### src/rtl/count_pkg.sv
// Shared types for the modulo up/down counter: boundary modes and one-shot FSM states.
package count_pkg;

  typedef enum logic [1:0] {
    CNT_WRAP,
    CNT_SAT,
    CNT_ONESHOT
  } cnt_mode_e;

  typedef enum logic {
    RUN,
    HALT
  } cnt_state_e;

endpackage

### src/rtl/count_step_arith.sv
// Combinational step arithmetic: next count and boundary-hit flag for one enabled cycle.
module count_step_arith
  import count_pkg::*;
#(
  parameter int unsigned WIDTH   = 11,
  parameter int unsigned MAX_VAL = 1595,
  parameter int unsigned STEP_W  = 4,
  parameter cnt_mode_e   MODE    = CNT_WRAP
) (
  input  logic [WIDTH-1:0]  cnt,
  input  logic [STEP_W-1:0] step,
  input  logic              updn,
  output logic [WIDTH-1:0]  nxt,
  output logic              hit
);

  localparam int unsigned XW = WIDTH + 1;
  localparam logic [WIDTH:0] MaxX = XW'(MAX_VAL);
  localparam logic [WIDTH:0] ModX = XW'(MAX_VAL + 1);

  logic [WIDTH:0] cnt_x;
  logic [WIDTH:0] step_x;
  logic [WIDTH:0] sum;
  logic [WIDTH:0] diff;
  logic [WIDTH:0] nxt_x;

  assign cnt_x  = {1'b0, cnt};
  assign step_x = XW'(step);
  assign sum    = cnt_x + step_x;
  assign diff   = cnt_x - step_x;

  always_comb begin
    nxt_x = cnt_x;
    hit   = 1'b0;
    if (!updn) begin
      if (MODE == CNT_WRAP) begin
        if (sum > MaxX) begin
          nxt_x = sum - ModX;
          hit   = 1'b1;
        end else begin
          nxt_x = sum;
        end
      end else if (sum >= MaxX) begin
        // SAT only flags the first arrival; ONESHOT flags every hit
        nxt_x = MaxX;
        hit   = (MODE == CNT_ONESHOT) || (cnt_x != MaxX);
      end else begin
        nxt_x = sum;
      end
    end else begin
      if (MODE == CNT_WRAP) begin
        if (step_x > cnt_x) begin
          nxt_x = cnt_x + ModX - step_x;
          hit   = 1'b1;
        end else begin
          nxt_x = diff;
        end
      end else if (step_x >= cnt_x) begin
        nxt_x = '0;
        hit   = (MODE == CNT_ONESHOT) || (cnt_x != '0);
      end else begin
        nxt_x = diff;
      end
    end
  end

  assign nxt = nxt_x[WIDTH-1:0];

endmodule

### src/rtl/count_mod_updn.sv
// Loadable modulo up/down counter with variable step, clear, and wrap/saturate/one-shot modes.
module count_mod_updn
  import count_pkg::*;
#(
  parameter int unsigned WIDTH   = 11,
  parameter int unsigned MAX_VAL = 1595,
  parameter int unsigned STEP_W  = 4,
  parameter cnt_mode_e   MODE    = CNT_WRAP
) (
  input  logic              clk5m,
  input  logic              rst_n,
  input  logic              clr,
  input  logic              en,
  input  logic              load,
  input  logic              updn,
  input  logic [STEP_W-1:0] step,
  input  logic [WIDTH-1:0]  data_in,
  output logic [WIDTH-1:0]  cnt,
  output logic              tc,
  output logic              halted
);

  localparam logic [WIDTH-1:0] MaxCnt = WIDTH'(MAX_VAL);

  logic [WIDTH-1:0] cnt_q, cnt_d;
  logic             tc_q, tc_d;
  cnt_state_e       state_q, state_d;

  logic [WIDTH-1:0] arith_nxt;
  logic             arith_hit;

  count_step_arith #(
    .WIDTH  (WIDTH),
    .MAX_VAL(MAX_VAL),
    .STEP_W (STEP_W),
    .MODE   (MODE)
  ) u_arith (
    .cnt (cnt_q),
    .step(step),
    .updn(updn),
    .nxt (arith_nxt),
    .hit (arith_hit)
  );

  always_comb begin
    cnt_d   = cnt_q;
    tc_d    = 1'b0;
    state_d = state_q;
    if (clr) begin
      cnt_d   = '0;
      state_d = RUN;
    end else if (load) begin
      cnt_d   = (data_in > MaxCnt) ? MaxCnt : data_in;
      state_d = RUN;
    end else if (en && (step != '0) && (state_q != HALT)) begin
      cnt_d = arith_nxt;
      tc_d  = arith_hit;
      if ((MODE == CNT_ONESHOT) && arith_hit) begin
        state_d = HALT;
      end
    end
  end

  always_ff @(posedge clk5m or negedge rst_n) begin
    if (!rst_n) begin
      cnt_q   <= '0;
      tc_q    <= 1'b0;
      state_q <= RUN;
    end else begin
      cnt_q   <= cnt_d;
      tc_q    <= tc_d;
      state_q <= state_d;
    end
  end

  assign cnt    = cnt_q;
  assign tc     = tc_q;
  assign halted = (state_q == HALT);

endmodule

### config.mk
export PLATFORM = asap7
export DESIGN_NAME = count_mod_updn
export DESIGN_NICKNAME = d
export VERILOG_FILES = /design/src/rtl/count_pkg.sv /design/src/rtl/count_step_arith.sv /design/src/rtl/count_mod_updn.sv
export SDC_FILE = /design/constraint.sdc
export NUM_CORES = 1
export LEC_CHECK = 0
export BUFFER_PORTS_ARGS = -buffer_cell BUFx2_ASAP7_75t_R
export CELL_PAD_IN_SITES_DETAIL_PLACEMENT = 1
export CELL_PAD_IN_SITES_GLOBAL_PLACEMENT = 2
export CORE_MARGIN = 3
export CORE_UTILIZATION = 39
export CORNER = BC
export DETAILED_ROUTE_END_ITERATION = 8
export GPL_TIMING_DRIVEN = 0
export PLACE_DENSITY_LB_ADDON = 0.1
export SLEW_MARGIN = 20
export SYNTH_ARGS = -nofsm -noshare
export SYNTH_HDL_FRONTEND = slang
export SYNTH_SLANG_ARGS = --single-unit
export TNS_END_PERCENT = 30
### constraint.sdc
# times in ps, capacitances in fF
create_clock -name clk5m -period 460 [get_ports clk5m]
set_input_delay 46 -clock clk5m [delete_from_list [all_inputs] [get_ports clk5m]]
set_output_delay 46 -clock clk5m [all_outputs]
set_load 10 [all_outputs]
==> results of run 1 <==
stage by stage:
stage                     hold WS (ps)  cells
after floorplan                   29.1    216
after global placement            50.9    303
after detailed placement          50.4    303
after CTS                         15.2    307
after global routing              14.6    307
final                             15.0    307
worst reg2reg max path, stage by stage, from the launching register on:
cell and delay [ps]:
DFFASRHQNx1 67, INVx5 14, AO222x2 33, AND3x2 18, OR4x1 33, AOI211x1 18
OA31x2 35, AND5x1 32, OA211x2 20, AO221x2 16
worst paths after layout:
kind                                    startpoint                  to  slack (ps)  cells after the start
worst max-delay path            cnt[2]$_DFFE_PN0P_  cnt[7]$_DFFE_PN0P_         161                      9
worst min-delay path                         rst_n        tc$_DFF_PN0_          15                      1
worst max register to register  cnt[2]$_DFFE_PN0P_  cnt[7]$_DFFE_PN0P_         161                      9
worst min register to register  cnt[1]$_DFFE_PN0P_  cnt[1]$_DFFE_PN0P_          63                      2
max in group asynchronous                    rst_n  cnt[4]$_DFFE_PN0P_         433                      1
min in group clk5m                             clr  cnt[2]$_DFFE_PN0P_          28                      2
sequential cells by signal (all words and copies together) (netlist names):
name  flops
cnt      11
tc        1
cells by family after synthesis:
kind of cell,Yosys count
AO/OA/AOI/OAI,68
XOR/XNOR,19
adder cells (fa/ha/maj),3
buffers and inverters,34
flip-flops,12
other,2
AND/OR/NAND/NOR,67
synthesized netlist by cell type (2+ instances only):
master        n  area share, %
AND4x1        3            1.2
OA211x2       8            3.7
AND3x1        9            3.1
XOR2x2        6            3.8
BUFx6f        2            1.2
OR3x1         4            1.4
NOR2x1       12            4.2
DFFASRHQNx1  12             18
BUFx2         8            2.3
INVx1        18            3.1
OA21x2       13            5.3
AO21x1       19            6.6
AO211x2       2            1.9
OAI21x1       6            2.8
OR2x2         4            1.4
AOI21x1       4            1.9
XNOR2x2      13            8.3
AO221x1       4            2.3
OR4x1         4            1.6
NOR3x1        2            1.3
AND3x2        2           0.81
AO32x1        3            1.4
AND2x2       16            5.6
OA31x2        2            1.7
NAND2x1       6            2.1
FAx1          2            1.6
final cells by class:
cell class	instances	area, µm²
tie cells	13	0.569
flip-flops and latches	12	4.55
well taps	56	1.63
fillers	454	30.6
repair buffers	31	2.26
multi-input cells	157	18.1
inverters	21	1.02
clock buffers	4	0.394
plain buffers	13	1.34
where the power goes:
part	internal (mW)	total [mW]	switching, mW	leakage, nW
Clock	0.0185	0.0338	0.0153	0.283
Sequential	0.0335	0.0385	0.00498	1.30
Combinational	0.0741	0.152	0.0776	16.2
per-layer routing:
| metal | wire [µm] | global-route usage, % | vias to the layer above | part of all wire [%] |
|---|---|---|---|---|
| M3 | 299 | 7.84 | 107 | 44 |
| M1 | - | - | 800 | - |
| M4 | 75 | 1.85 | 17 | 11 |
| M6 | 0 | 0 | 0 | 0 |
| M7 | 0 | 0 | - | 0 |
| M5 | 44 | 2.23 | 0 | 6.5 |
| M2 | 257 | 8.70 | 1086 | 38 |
==> summary.txt, run 1 <==
Synthesis
  – Async SR Flop Fraction: 100%
  – Fraction of the yosys area taken by sequential cells: 18.1%
  – Compound-Gate Fraction of Synth Area: 32.5%
  – Cells after Synth: 205
  – Largest family of logic cells by synthesized area: compound AO/OA/AOI/OAI gates
  – Simple-Gate Fraction of Synth Area: 25.3%
  – Ys Warns: 1
  – Post-synth cell types: 47
  – Adder-cell share of the synthesized area: 2.15%
  – Post-Syn Area: 25.1 µm²
  – Top_reg_cell synth: DFFASRHQNx1
  – Flip-flop and latch count after synthesis: 12
  – Mean Syn Cell Area: 0.122 µm²
  – XOR/XNOR Fraction of Synth Area: 12.2%

Setup path
  – Worst path top cell family by delay: compound AO/OA/AOI/OAI gates
  – Critical Path Max Stage Delay: 67 ps
  – Crit end category: flip-flop
  – Slowest CP cell: DFFASRHQNx1
  – Worst Path Buf+Inv: 1
  – Crit start category: flip-flop
  – Arr. time, crit path: 317 ps
  – Worst Path Max Fanout: 9
  – CP cell instances: INVx5 -> AO222x2 -> AND3x2 -> OR4x1 -> AOI211x1 -> OA31x2 -> AND5x1 -> OA211x2 -> AO221x2
  – Worst path required time: 479 ps
  – Worst setup path category: flip-flop to flip-flop

Floorplan
  – Die width: 14.0 µm
  – Initial Utilization: 41.5%
  – Core Region: 60.4 µm²
  – Die H: 14.0 µm
  – Die area: 197 µm²
  – Top-level I/O count: 34
  – Cell Rows: 28

Routing
  – Drt total wl: 676 µm
  – Drc violations: 0
  – Via count: 2010
  – DR pass1 iterations: 3
  – Routed length per placed instance: 2.20 µm
  – Via-to-Cell Ratio: 6.55
  – Initial DRC Count: 64
  – Antenna-violating nets left: 0

Flow run
  – Max-cap violations: 0

Layout
  – Nets: 275
  – Area delta synth->final: 19.0%
  – Commonest non-fill, non-tap cell in the layout: BUFx2
  – Antenna Diode Count: 0
  – Final instance area: 29.8 µm²
  – Share of layout cells above drive strength 1: 49.8%
  – Final Util: 49.4%
  – Most frequent cells in the layout: BUFx2 (42), AO21x1 (19), INVx1 (18), AND2x2 (16)

Power
  – Power consumption: 0.224 mW
  – Leakage: 17.7 nW
  – Worst vdd ir: 1.25 mV
  – Pwr per Cell Area: 7510 nW/µm²

STA
  – RSZ-0062 raised after global routing: false
  – Slew HR: 80.2%
  – Final setup vio count: 0
  – Setup ws final: 161 ps
  – Min Tclk post-route: 299 ps
  – Period utilization: 64.9%
  – Total Neg Setup Slack: 0 ps
  – Skew final: 2.24 ps
  – Least-Margin Pin Slew: 63.4 ps
  – Fmax: 3.35 GHz
  – Pins Over Slew Limit: 0
  – Final Hold Viols: 0

Place
  – Global placement routability congestion: 0.553
  – Placement Setup Slack: 166 ps
  – Area after DPL: 29.5 µm²
  – Port bufs: 31
  – HPWL after detailed placement: 566 µm

Worst hold path
  – Hold Crit Class: primary input to async pin

Status
  – Status: finished clean

Clocking
  – Clock Root Buffer: BUFx2
  – Clock slew at the register clock pins of the worst setup and hold paths: 20 ps
  – TritonCTS Buffers: 3
  – TritonCTS Sinks: 12
  – Hold_buf cts: 0
  – # resized after CTS: 0
  – TritonCTS clock tree: done
  – Post-CTS Setup Repair Bufs: 0
  – H-Tree Level Count: 1
  – Max clock buf depth: 2
  – Worst-skew pair later-pin latency: 32 ps

GRT
  – First-pass GRT wire length: 1.05 mm
  – Gr ovfl total: 0
  – Total GRT Usage: 4.22%
  – Largest net degree at the start of global routing: 13
  – Vias in the first global route: 2006
No activity file was read; power rests on OpenSTA's default activity.
==> run 2: changes to the inputs <==
CORE_UTILIZATION = 36   (was 39)
clock period = 280 ps   (was 460 ps; I/O delays follow)
==> run 2 against run 1 <==
Global-route usage fell by 0.21 points. Critical path depth rose by 2. Register-to-register slack got worse by 160 ps. Worst setup slack got worse by 160 ps. First-iteration DRC count fell by 45%. Utilization fell by 4.2 points. Non-clock buffer count rose by 7. Clock skew fell by 0.32 ps.
==> summary.txt, run 2 (synthesis results as in run 1) <==
GRT
  – First-pass GRT wire length: 1.07 mm (+2.0%)
  – Vias in the first global route: 2001 (-0.25%)
  – Largest net degree at the start of global routing: 13 (unchanged)
  – Gr ovfl total: 0 (unchanged)
  – Total GRT Usage: 4.00% (-0.21 points)

Place
  – Placed cells: 307 (+1.3%)
  – Global placement routability congestion: 0.561 (+1.3%)
  – HPWL after detailed placement: 559 µm (-1.3%)
  – Area after DPL: 29.6 µm² (+0.40%)
  – Port bufs: 31 (unchanged)
  – Placement Setup Slack: -14.1 ps (-180 ps)

Layout
  – Final cell count without fillers: 317 (+3.3%)
  – Nets: 282 (+2.5%)
  – # fillers: 484 (+6.6%)
  – Commonest non-fill, non-tap cell in the layout: BUFx2
  – Multi-input gate area: 18.1 µm² (unchanged)
  – Sequential Area: 4.55 µm² (unchanged)
  – Antenna Diode Count: 0 (unchanged)
  – Largest register FFs: 11 (unchanged)
  – Share of layout cells above drive strength 1: 51.0% (+1.2 points)
  – Final instance area: 30.5 µm² (+2.1%)
  – Most frequent cells in the layout: BUFx2 (42), AO21x1 (19), INVx1 (18), AND2x2 (16)
  – Area delta synth->final: 21.5%

STA
  – Total Neg Setup Slack: 0 ps (unchanged)
  – Fmax: 3.63 GHz (+8.4%)
  – Final setup vio count: 0 (unchanged)
  – Skew final: 1.92 ps (-0.324 ps)
  – Least-Margin Pin Slew: 43.1 ps (-20.3 ps)
  – Hold_ws: 9.82 ps (-5.21 ps)
  – Period utilization: 98.4% (+33 points)
  – Min Tclk post-route: 276 ps (-23.1 ps)
  – Final Hold Viols: 0 (unchanged)
  – Setup ws final: 4.45 ps (-157 ps)
  – RSZ-0062 raised after global routing: false
  – Slew HR: 86.5% (+6.3 points)
  – Pins Over Slew Limit: 0 (unchanged)

Setup path
  – Crit start category: flip-flop
  – Crit end category: flip-flop
  – Worst Path Max Fanout: 7 (-2)
  – Worst path required time: 300 ps (-179 ps)
  – CP cell instances: BUFx3 -> AND2x2 -> OA31x2 -> OA21x2 -> AND2x2 -> AND3x1 -> BUFx3 -> AO21x1 -> XNOR2x2 -> OR2x2 -> AO32x1
  – Worst setup path category: flip-flop to flip-flop
  – Arr. time, crit path: 295 ps (-22 ps)
  – Slowest CP cell: DFFASRHQNx1
  – Critical Path Max Stage Delay: 56 ps (-11 ps)

Floorplan
  – Die area: 206 µm² (+4.7%)
  – Die width: 14.3 µm (+2.3%)
  – Die H: 14.3 µm (+2.3%)
  – Top-level I/O count: 34 (unchanged)
  – Initial Utilization: 37.2% (-4.3 points)
  – Cell Rows: 30 (+7.1%)
  – Core Region: 67.4 µm² (+11%)

Status
  – Status: finished clean

Clocking
  – TritonCTS clock tree: done
  – Clock Root Buffer: BUFx2
  – Max clock buf depth: 2 (unchanged)
  – TritonCTS Buffers: 3 (unchanged)
  – Clock slew at the register clock pins of the worst setup and hold paths: 19 ps (about the same)
  – TritonCTS Sinks: 12 (unchanged)
  – H-Tree Level Count: 1 (unchanged)
  – Worst-skew pair later-pin latency: 31 ps (about the same)

Worst hold path
  – Hold Crit Class: primary input to flip-flop

Routing
  – DR pass1 iterations: 4 (+1)
  – Via count: 2083 (+3.6%)
  – Antenna-violating nets left: 0 (unchanged)
  – Routed length per placed instance: 2.19 µm (-0.58%)
  – Drt total wl: 694 µm (+2.7%)
  – Drc violations: 0 (unchanged)
  – Via-to-Cell Ratio: 6.57 (+0.36%)
  – Initial DRC Count: 35 (-45%)

Flow run
  – Max-cap violations: 0 (unchanged)

Power
  – Worst vdd ir: 1.73 mV (+38%)
  – Pwr per Cell Area: 11800 nW/µm² (+57%)
  – Leakage: 18.3 nW (+3.3%)
==> run 2: stage by stage <==
stage / utilization [%] / power (mW)
2_1_floorplan: - / 0.278
3_3_place_gp: 43.9 / 0.315
3_5_place_dp: 43.9 / 0.315
4_1_cts: 44.9 / 0.358
5_1_grt: 45.2 / 0.374
6_report: 45.2 / 0.359
==> run 2: worst paths after layout <==
kind | from | to | slack, ps | depth (start not counted)
hold reg to reg | cnt[0]$_DFFE_PN0P_ | cnt[0]$_DFFE_PN0P_ | 58 | 2
min in group asynchronous | rst_n | cnt[6]$_DFFE_PN0P_ | 10 | 2
setup reg to reg | cnt[2]$_DFFE_PN0P_ | cnt[4]$_DFFE_PN0P_ | 4 | 11
setup / recovery | cnt[2]$_DFFE_PN0P_ | cnt[4]$_DFFE_PN0P_ | 4 | 11
max in group asynchronous | rst_n | cnt[1]$_DFFE_PN0P_ | 260 | 2
hold / removal | clr | cnt[2]$_DFFE_PN0P_ | 10 | 2
==> run 2: critical path: cells and delay by family, from the launching register on <==
family | cells | cell delay, ps
XOR/XNOR | 1 | 21
AND/OR/NAND/NOR | 4 | 66
buffers and inverters | 2 | 41
flip-flops | 1 | 56
AO/OA/AOI/OAI | 4 | 77
==> run 2: timing repair <==
item                                   in CTS  in global routing
setup endpoints to repair                   2                  2
setup buffers                               4                  2
gates resized for setup                     0                  1
hold buffers                                1                  0
pin swaps                                   1                  0
endpoints found under the hold margin       6                  0
==> run 2: routing by layer <==
metal / track usage (%) / routed length, µm / part of all wire, %
M3: 6.82 / 289 / 42
M7: 0 / 0 / 0
M2: 9.11 / 295 / 43
M5: 1.11 / 25 / 3.6
M6: 0 / 0 / 0
M4: 2.58 / 84 / 12
==> run 2: layout make-up <==
| cell class | instances | area share (%) |
|---|---|---|
| Inverter | 21 | 3.35 |
| Multi-Input combinational cell | 157 | 59.4 |
| Tap cell | 60 | 5.74 |
| Timing Repair Buffer | 38 | 9.57 |
| Buffer | 13 | 4.45 |
| Sequential cell | 12 | 14.9 |
| Clock buffer | 3 | 0.718 |
| Tie cell | 13 | 1.87 |
==> run 2: power breakdown <==
part,switching (mW),internal [mW],total (mW)
clock,0.0240,0.0146,0.0385
combinational,0.131,0.127,0.259
sequential,0.00618,0.0551,0.0613
total,0.162,0.197,0.359
